**config.mk**
```make
export PLATFORM = ihp-sg13g2
export DESIGN_NAME = uart_tx
export DESIGN_NICKNAME = d
export VERILOG_FILES = /design/src/rtl/uart_tx.sv
export SDC_FILE = /design/constraint.sdc
export NUM_CORES = 1
export LEC_CHECK = 0
export BUFFER_PORTS_ARGS = -buffer_cell sg13g2_buf_2
export CAP_MARGIN = 20
export CORE_ASPECT_RATIO = 0.8
export CORE_UTILIZATION = 65
export CTS_BUF_LIST = sg13g2_buf_2
export DETAILED_ROUTE_END_ITERATION = 8
export GPL_TIMING_DRIVEN = 0
export PLACE_DENSITY_LB_ADDON = 0.2
export REMOVE_ABC_BUFFERS = 1
export SYNTH_ARGS = -nofsm -noshare
export SYNTH_HDL_FRONTEND = slang
export SYNTH_SLANG_ARGS = --single-unit
```
**constraint.sdc**
```tcl
create_clock -name clk -period 2.37 [get_ports clk]
set_input_delay 0.1185 -clock clk [delete_from_list [all_inputs] [get_ports clk]]
set_output_delay 0.1185 -clock clk [all_outputs]
set_load 0.02 [all_outputs]
```
**src/rtl/uart_tx.sv**
```systemverilog
// ---------------------------------------------------------------------------
// uart_tx -- UART 8N1 transmitter.
//
// Serialises one byte per frame onto the serial line:
// a start bit (0), eight data bits LSB first, and a stop bit (1).
// Each bit lasts CLKS_PER_BIT clocks. There is no FIFO. A request made
// while a frame is in flight is dropped.
//
// Ports:
//   clk       system clock, all logic on the rising edge
//   reset     synchronous reset, active-high (wins over tx_start)
//   tx_start  send request, sampled every cycle, honoured only in IDLE
//   tx_data   byte to send, captured on the accept cycle only
//   tx        serial line, idle high (registered)
//   tx_busy   high while a frame is on the line (registered)
//   tx_done   one-cycle pulse in the first IDLE cycle after the stop bit
// ---------------------------------------------------------------------------
module uart_tx #(
    parameter int CLKS_PER_BIT = 5208,
    parameter int CNT_W        = 16
) (
    input  logic       clk,
    input  logic       reset,
    input  logic       tx_start,
    input  logic [7:0] tx_data,
    output logic       tx,
    output logic       tx_busy,
    output logic       tx_done
);

    typedef enum logic [1:0] {
        IDLE,
        START,
        DATA,
        STOP
    } state_t;

    localparam logic [CNT_W-1:0] CNT_LAST = CNT_W'(CLKS_PER_BIT - 1);

    state_t           state_q, state_d;
    logic [CNT_W-1:0] cnt_q, cnt_d;
    logic [2:0]       bit_q, bit_d;
    logic [7:0]       shift_q, shift_d;
    logic             tx_d, busy_d, done_d;
    logic             bit_end;

    // Last clock of the current bit period.
    assign bit_end = (cnt_q == CNT_LAST);

    always_ff @(posedge clk) begin
        if (reset) begin
            state_q <= IDLE;
            cnt_q   <= '0;
            bit_q   <= '0;
            shift_q <= '0;
            tx      <= 1'b1;
            tx_busy <= 1'b0;
            tx_done <= 1'b0;
        end else begin
            state_q <= state_d;
            cnt_q   <= cnt_d;
            bit_q   <= bit_d;
            shift_q <= shift_d;
            tx      <= tx_d;
            tx_busy <= busy_d;
            tx_done <= done_d;
        end
    end

    // The outputs are registered. Every *_d value below is the line
    // state for the next cycle. So tx can only move at a bit boundary,
    // and the line cannot glitch.
    always_comb begin
        state_d = state_q;
        cnt_d   = cnt_q;
        bit_d   = bit_q;
        shift_d = shift_q;
        tx_d    = tx;
        busy_d  = tx_busy;
        done_d  = 1'b0;

        unique case (state_q)
            IDLE: begin
                cnt_d  = '0;
                tx_d   = 1'b1;
                busy_d = 1'b0;
                // This is also the done cycle, so back-to-back frames
                // are accepted here.
                if (tx_start) begin
                    shift_d = tx_data;
                    state_d = START;
                    tx_d    = 1'b0;
                    busy_d  = 1'b1;
                end
            end

            START: begin
                if (bit_end) begin
                    cnt_d   = '0;
                    bit_d   = '0;
                    state_d = DATA;
                    tx_d    = shift_q[0];
                end else begin
                    cnt_d = cnt_q + CNT_W'(1);
                end
            end

            DATA: begin
                if (bit_end) begin
                    cnt_d   = '0;
                    shift_d = shift_q >> 1;
                    if (bit_q == 3'd7) begin
                        state_d = STOP;
                        tx_d    = 1'b1;
                    end else begin
                        bit_d = bit_q + 3'd1;
                        // shift_q[1] becomes bit 0 once the shift lands.
                        tx_d  = shift_q[1];
                    end
                end else begin
                    cnt_d = cnt_q + CNT_W'(1);
                end
            end

            STOP: begin
                if (bit_end) begin
                    cnt_d   = '0;
                    state_d = IDLE;
                    tx_d    = 1'b1;
                    busy_d  = 1'b0;
                    done_d  = 1'b1;
                end else begin
                    cnt_d = cnt_q + CNT_W'(1);
                end
            end

            default: begin
                state_d = IDLE;
                cnt_d   = '0;
                tx_d    = 1'b1;
                busy_d  = 1'b0;
            end
        endcase
    end

endmodule

```
==> results of run 1 <==
power groups by stage:
stage / Clock [mW] / Sequential (mW) / Combinational, mW
after floorplan: 0 / 0.763 / 0.0285
after global placement: 0 / 0.762 / 0.0441
after detailed placement: 0 / 0.762 / 0.0487
after CTS: 0.192 / 0.751 / 0.0488
after global routing: 0.217 / 0.751 / 0.0564
final: 0.186 / 0.751 / 0.0504
kinds of logic after synthesis:
| kind of cell | after synthesis |
|---|---|
| other | 1 |
| AOI/OAI and AO/OA | 31 |
| buffers and inverters | 22 |
| DFF | 32 |
| xor gates and xnor gates | 14 |
| muxes | 2 |
| and+or+nand+nor | 90 |
worst max-delay path, delay by kind of cell, from the launching register on:
family          cells  cell delay (ns)
flops               1             0.23
buf+inv             2             0.39
compound gates      1             0.22
simple gates        3             0.59
metrics by stage:
stage | setup slack (ns) | utilization [%] | total power, mW
4_1_cts | 0.807 | 75.8 | 0.992
3_3_place_gp | 0.741 | 72.5 | 0.806
2_1_floorplan | 1.04 | - | 0.791
5_1_grt | 0.665 | 75.8 | 1.02
3_5_place_dp | 0.830 | 74.0 | 0.811
6_report | 0.819 | 75.8 | 0.988
layer usage:
metal	part of all wire [%]	routed length [um]	vias up	global-route usage [%]
Metal4	3.5	175	0	0.0439
Metal2	56	2750	654	18.1
Metal3	41	2030	41	9.48
Metal5	0	0	-	0
Metal1	-	-	765	-
worst min path at each step:
| stage | to | from |
|---|---|---|
| finish | shift_q[0] | tx_data[0] |
| global route | shift_q[4] | tx_data[4] |
| CTS | shift_q[4] | tx_data[4] |
| detailed placement | tx_busy | tx_busy |
| global placement | tx_busy | tx_busy |
| floorplan | state_q[0] | reset |
cell usage in the layout (no fill, tap or decap), drive strengths merged, types with 4 or more instances in the layout:
master | Yosys | final
o21ai | 12 | 12
nand4 | 6 | 6
inv | 10 | 10
dfrbpq | 32 | 32
nand2b | 4 | 4
nor3 | 5 | 5
nand3 | 7 | 7
nor2 | 39 | 39
tiehi | 1 | 32
buf | 12 | 32
a21o | 4 | 4
a221oi | 11 | 11
nand2 | 7 | 7
nor4 | 6 | 6
and3 | 4 | 4
xnor2 | 12 | 12
registers in the layout, indices dropped and copies added (netlist names):
name	count
cnt_q	16
shift_q	8
bit_q	3
state_q	2
tx	1
tx_busy	1
tx_done	1
cell type report:
| class | instances | area, um2 | share of cell area, % |
|---|---|---|---|
| clock buffer | 9 | 81.6 | 2.31 |
| multi-input combinational | 137 | 1420 | 40.0 |
| tie | 32 | 232 | 6.56 |
| inverter | 10 | 54.4 | 1.54 |
| timing repair buffer | 23 | 191 | 5.38 |
| sequential | 32 | 1570 | 44.3 |
==> flow_summary.ini, run 1 <==
[finish]
fill_cells = 222
diodes = 0
final_nets = 256
area_growth_pct = 12.1
drive_above_1_share_pct = 10.3
fin_cells = 243
fin_area_um2 = 3540

[die]
io_pins = 14
core_area_um2 = 4670
die_h_um = 97.4
initial_core_util_pct = 67.6
die_area_um2 = 11000
taps = 0
rows = 16
die_w_um = 113

[drt]
via_per_inst = 6.01
ant_nets = 0
wl_per_cell_um = 20.4
firstDrtPassIters = 4
vias = 1460
wl_mm = 4.95
route.detailed.drc = 0
drt_iter0_markers = 67

[cts]
cts.sinks = 32
hold_buffers = 0
cts_buffer_depth = 2
cts_made_buffers = 9
post-cts-setup-buffers = 0
ctsResizeCount = 0
clkTransAtPathRegs_ns = 0.06
root_buffer = buf_2
cts_tree = done
htreeDepth = 3
insertion_delay_ns = 0.24

[timing]
drv_fanout = 0
rsz0062_at_grt = false
drv_slew = 0
hold_viol = 0
max_slew_margin_pct = 86.1
period_minus_slack_ns = 1.55
fmax_mhz = 645
finClkSkew_ns = 0.0126
finalSetupViolations = 0
worst_slew_pin_slew_ns = 0.349
hold-worst-slack_ns = 0.0984
setup-tns-final_ns = 0
fin_crit_sh_pct = 65.4

[power_and_ir_drop]
clkPwrFrac_pct = 18.9
p_leak_nw = 82.5
vdd_drop_max_uv = 2920
power_density_nw_per_um2 = 279
sw_frac_of_total_pct = 15.2
seqPwrFrac_pct = 76.0
p_comb_share_pct = 5.1
power.internal_mw = 0.838
p_sw_mw = 0.150

[worst_setup_path]
critical_path_class = reg2reg
r2r_end = cnt_q[2]
timing.rr.start = cnt_q[8]
cp-end-kind = register
critical-path-slowest-cell = nand4_1
reg2reg_slack_ns = 0.82
crit_path_start = cnt_q[8]
cp.arrival_ns = 1.66
crit_path_cell_trace = nor4_2, nand4_1, o21ai_1, buf_1, buf_1, nor2_1
ff2ff_path_depth = 6
crit_end = cnt_q[2]
start_kind = register
cpPeakStageDelay_ns = 0.35
crit_top_cell = buf_1
crit_fanout = 8
worstPathRequired_ns = 2.48

[logic_synthesis]
postSynthCellCount = 192
synth_top_flop_cell = dfrbpq_1
yosys.area.top_type = dfrbpq_1
synth_comb_area_leader = simple AND/OR/NAND/NOR gates
yosysSeqAreaShare_pct = 49.6
yosys_warnings = 1
synth-seq-cells = 32
synthTopCellsByCount = 38 x nor2_1, 32 x dfrbpq_1, 12 x o21ai_1, 12 x xnor2_1, 11 x a221oi_1
synth_compound_area_share_pct = 11.3
yosys.area_share.xor_xnor_pct = 6.43
synth.distinct_cells = 31
synth_most_common_cell = nor2_1
synth.area.mux_share_pct = 1.15
netlist_area_um2 = 3160
synth_top_area_share_pct = 49.6
synth-simple-area-share_pct = 25.9
synthTopCellsByArea = dfrbpq_1 50%, nor2_1 8.7%, xnor2_1 5.5%
avgSynthCellArea_um2 = 16.5

[status]
status = completed

[global_routing]
grt_pass1_vias = 1418
grt_pass1_wl_mm = 8.14
grt_overflow = 0
track_usage_pct = 6.64
grt_max_degree = 9
antenna_found_initial = 0

[place]
portBuffers = 13
dp_hpwl_mm = 3.78
dpl-instance-area_um2 = 3460
placed_cells = 234
gp_congestion = 0.471

[worst_hold_path]
hp-class = in2reg
holdPathStages = 3

[job]
maxCapViolCount = 0
Power figures use the tool's default switching activity.
==> run 2: changes to the inputs <==
--- a/config.mk
+++ b/config.mk
@@ -5,10 +5,10 @@
 export SDC_FILE = /design/constraint.sdc
 export NUM_CORES = 1
 export LEC_CHECK = 0
+export ABC_AREA = 1
 export BUFFER_PORTS_ARGS = -buffer_cell sg13g2_buf_2
 export CAP_MARGIN = 20
-export CORE_ASPECT_RATIO = 0.8
-export CORE_UTILIZATION = 65
+export CORE_UTILIZATION = 60
 export CTS_BUF_LIST = sg13g2_buf_2
 export DETAILED_ROUTE_END_ITERATION = 8
 export GPL_TIMING_DRIVEN = 0
==> constraint.sdc (replaced) <==
create_clock -name clk -period 1.6 [get_ports clk]
set_input_delay 0.08 -clock clk [delete_from_list [all_inputs] [get_ports clk]]
set_output_delay 0.08 -clock clk [all_outputs]
set_load 0.02 [all_outputs]
==> run 2 against run 1 <==
  * Clock power grew 47%
  * Core utilization grew 2.5 points
  * Non-clock buffer count grew 12
  * Area after synthesis shrank 9.3%
  * Largest cell class unchanged
  * Synthesized cell count shrank 1.0%
  * Via count is essentially flat
  * Critical path type unchanged
  * Clock-buffer cell count is the same
  * Flip-flop and latch count is the same
  * Highest routed layer unchanged
  * Sequential share of layout area grew 1.3 points
==> flow_summary.ini, run 2 <==
[status]
status = completed

[timing]
finalSetupViolations = 0
fmax_mhz = 632
hold-worst-slack_ns = 0.0420
worst_slew_pin_slew_ns = 0.197
drv_fanout = 0
fin_crit_sh_pct = 98.8
setup_ws_ns = 0.0186
setup-tns-final_ns = 0
max_slew_margin_pct = 92.2
drv_slew = 0
period_minus_slack_ns = 1.58
finClkSkew_ns = 0.00414
hold_viol = 0

[drt]
firstDrtPassIters = 4
wl_mm = 4.90
route.detailed.drc = 0
drt_iter0_markers = 121
ant_nets = 0
vias = 1459
wl_per_cell_um = 18.7
via_per_inst = 5.57

[finish]
largestRegisters = cnt_q (16), shift_q (8), bit_q (3)
fin_area_um2 = 3450
top_register = cnt_q
final_cell_mix = 32 x tiehi, 31 x inv_1, 29 x dfrbpq_1
final_nets = 275
area_growth_pct = 20.6
register_area_um2 = 1570
fill_cells = 198
drive_above_1_share_pct = 14.9
largest_register_ff_count = 16
multiInputGateArea_um2 = 1110
diodes = 0
final_common_cell = tiehi
fin_cells = 262

[global_routing]
grt_pass1_wl_mm = 7.79
metal2_usage_pct = 18.1
top_usage_layer = Metal2
antenna_found_initial = 0
track_usage_pct = 6.45
grt_overflow = 0
grtUsagemetal3_pct = 8.92
grt_max_degree = 9
grt_pass1_vias = 1373
use_metal4_pct = 0

[power_and_ir_drop]
p_comb_share_pct = 19.0
p_leak_nw = 73.4
seqPwrFrac_pct = 66.8
sw_frac_of_total_pct = 23.9
p_sw_mw = 0.460
vdd_drop_max_uv = 4930
power_density_nw_per_um2 = 558
clkPwrFrac_pct = 14.2
power.internal_mw = 1.47

[logic_synthesis]
synth.area.mux_share_pct = 0
yosys.area_share.xor_xnor_pct = 0
yosysSeqAreaShare_pct = 54.7
netlist_area_um2 = 2860
synth.distinct_cells = 21
synthTopCellsByCount = 32 x dfrbpq_1, 31 x inv_1, 26 x nor2_1
synth_top_area_share_pct = 54.7
synth-seq-cells = 32
synth_comb_area_leader = simple AND/OR/NAND/NOR gates
yosys.area.top_type = dfrbpq_1
synth_compound_area_share_pct = 11.2
synth-simple-area-share_pct = 27.1
yosys_warnings = 1
synthTopCellsByArea = dfrbpq_1 55%, nor2_1 6.6%, a21oi_1 6.3%
synth_most_common_cell = dfrbpq_1
synth_top_flop_cell = dfrbpq_1
avgSynthCellArea_um2 = 15.1
postSynthCellCount = 190

[die]
initial_core_util_pct = 65.0
taps = 0
core_area_um2 = 4410
die_h_um = 104
die_area_um2 = 10800
die_w_um = 104
rows = 17
io_pins = 14

[worst_setup_path]
cp-end-kind = register
crit_fanout = 4
start_kind = register
worstPathRequired_ns = 1.71
critical_path_class = reg2reg
cp.arrival_ns = 1.69

[job]
maxCapViolCount = 0

[place]
dpl-instance-area_um2 = 3240
gp_congestion = 0.485
dp_hpwl_mm = 3.59
dp_slack_ns = 0.00369
placed_cells = 238
portBuffers = 13

[cts]
cts_made_buffers = 9
clkTransAtPathRegs_ns = 0.05
cts_buffer_depth = 2
cts_tree = done
cts.sinks = 32
root_buffer = buf_2
insertion_delay_ns = 0.22
hold_buffers = 0
htreeDepth = 3

[worst_hold_path]
hp-class = in2reg
## run 2: worst paths after layout
kind,from,end,slack [ns],cells after the start
worst min register to register,cnt_q[0],cnt_q[0],0.28,1
worst max-delay path,cnt_q[0],cnt_q[15],0.02,10
worst max register to register,cnt_q[0],cnt_q[15],0.02,10
worst min-delay path,reset,tx_busy,0.04,2
## run 2: what timing repair did
| item | in CTS | in global routing |
|---|---|---|
| setup buffers | 0 | 15 |
| pin swaps | 0 | 6 |
| resized for setup | 1 | 8 |
| endpoints found under the setup margin | 2 | 17 |
## run 2: power groups by stage
stage / clock (mW) / combinational, mW / sequential [mW]
floorplan: 0 / 0.230 / 1.29
global placement: 0 / 0.309 / 1.29
detailed placement: 0 / 0.352 / 1.30
CTS: 0.282 / 0.354 / 1.28
global route: 0.317 / 0.413 / 1.30
finish: 0.274 / 0.367 / 1.29
## run 2: cells by family after synthesis
logic type      after synthesis
other cells                   1
buf+inv                      34
flops                        32
compound gates               35
simple gates                 88
## run 2: through the flow
step | power [mW] | util (%)
after floorplan | 1.52 | -
after global placement | 1.60 | 72.2
after detailed placement | 1.65 | 73.3
after CTS | 1.92 | 75.3
after global routing | 2.03 | 78.3
final | 1.93 | 78.3
## run 2: layout make-up
type / instances / area share, %
clock buffers: 9 / 2.36
repair buffers: 35 / 8.40
multi-input cells: 123 / 32.1
tie cells: 32 / 6.72
flip-flops and latches: 32 / 45.5
inverters: 31 / 4.88
## run 2: metal layers
layer	wire, um	part of all wire [%]
Metal2	2630	54
Metal3	1940	39
Metal4	335	6.8
Metal5	0	0
## run 2: worst max-delay path, cell delays in order, from the launching register on
cell      delay, ns
dfrbpq_2       0.21
nand2_2        0.07
nor3_2         0.13
nand4_1        0.19
nor3_2         0.17
nand4_1        0.18
buf_4          0.13
nor3_2         0.16
nand3_1        0.13
nand2_1        0.07
nor2b_2        0.03
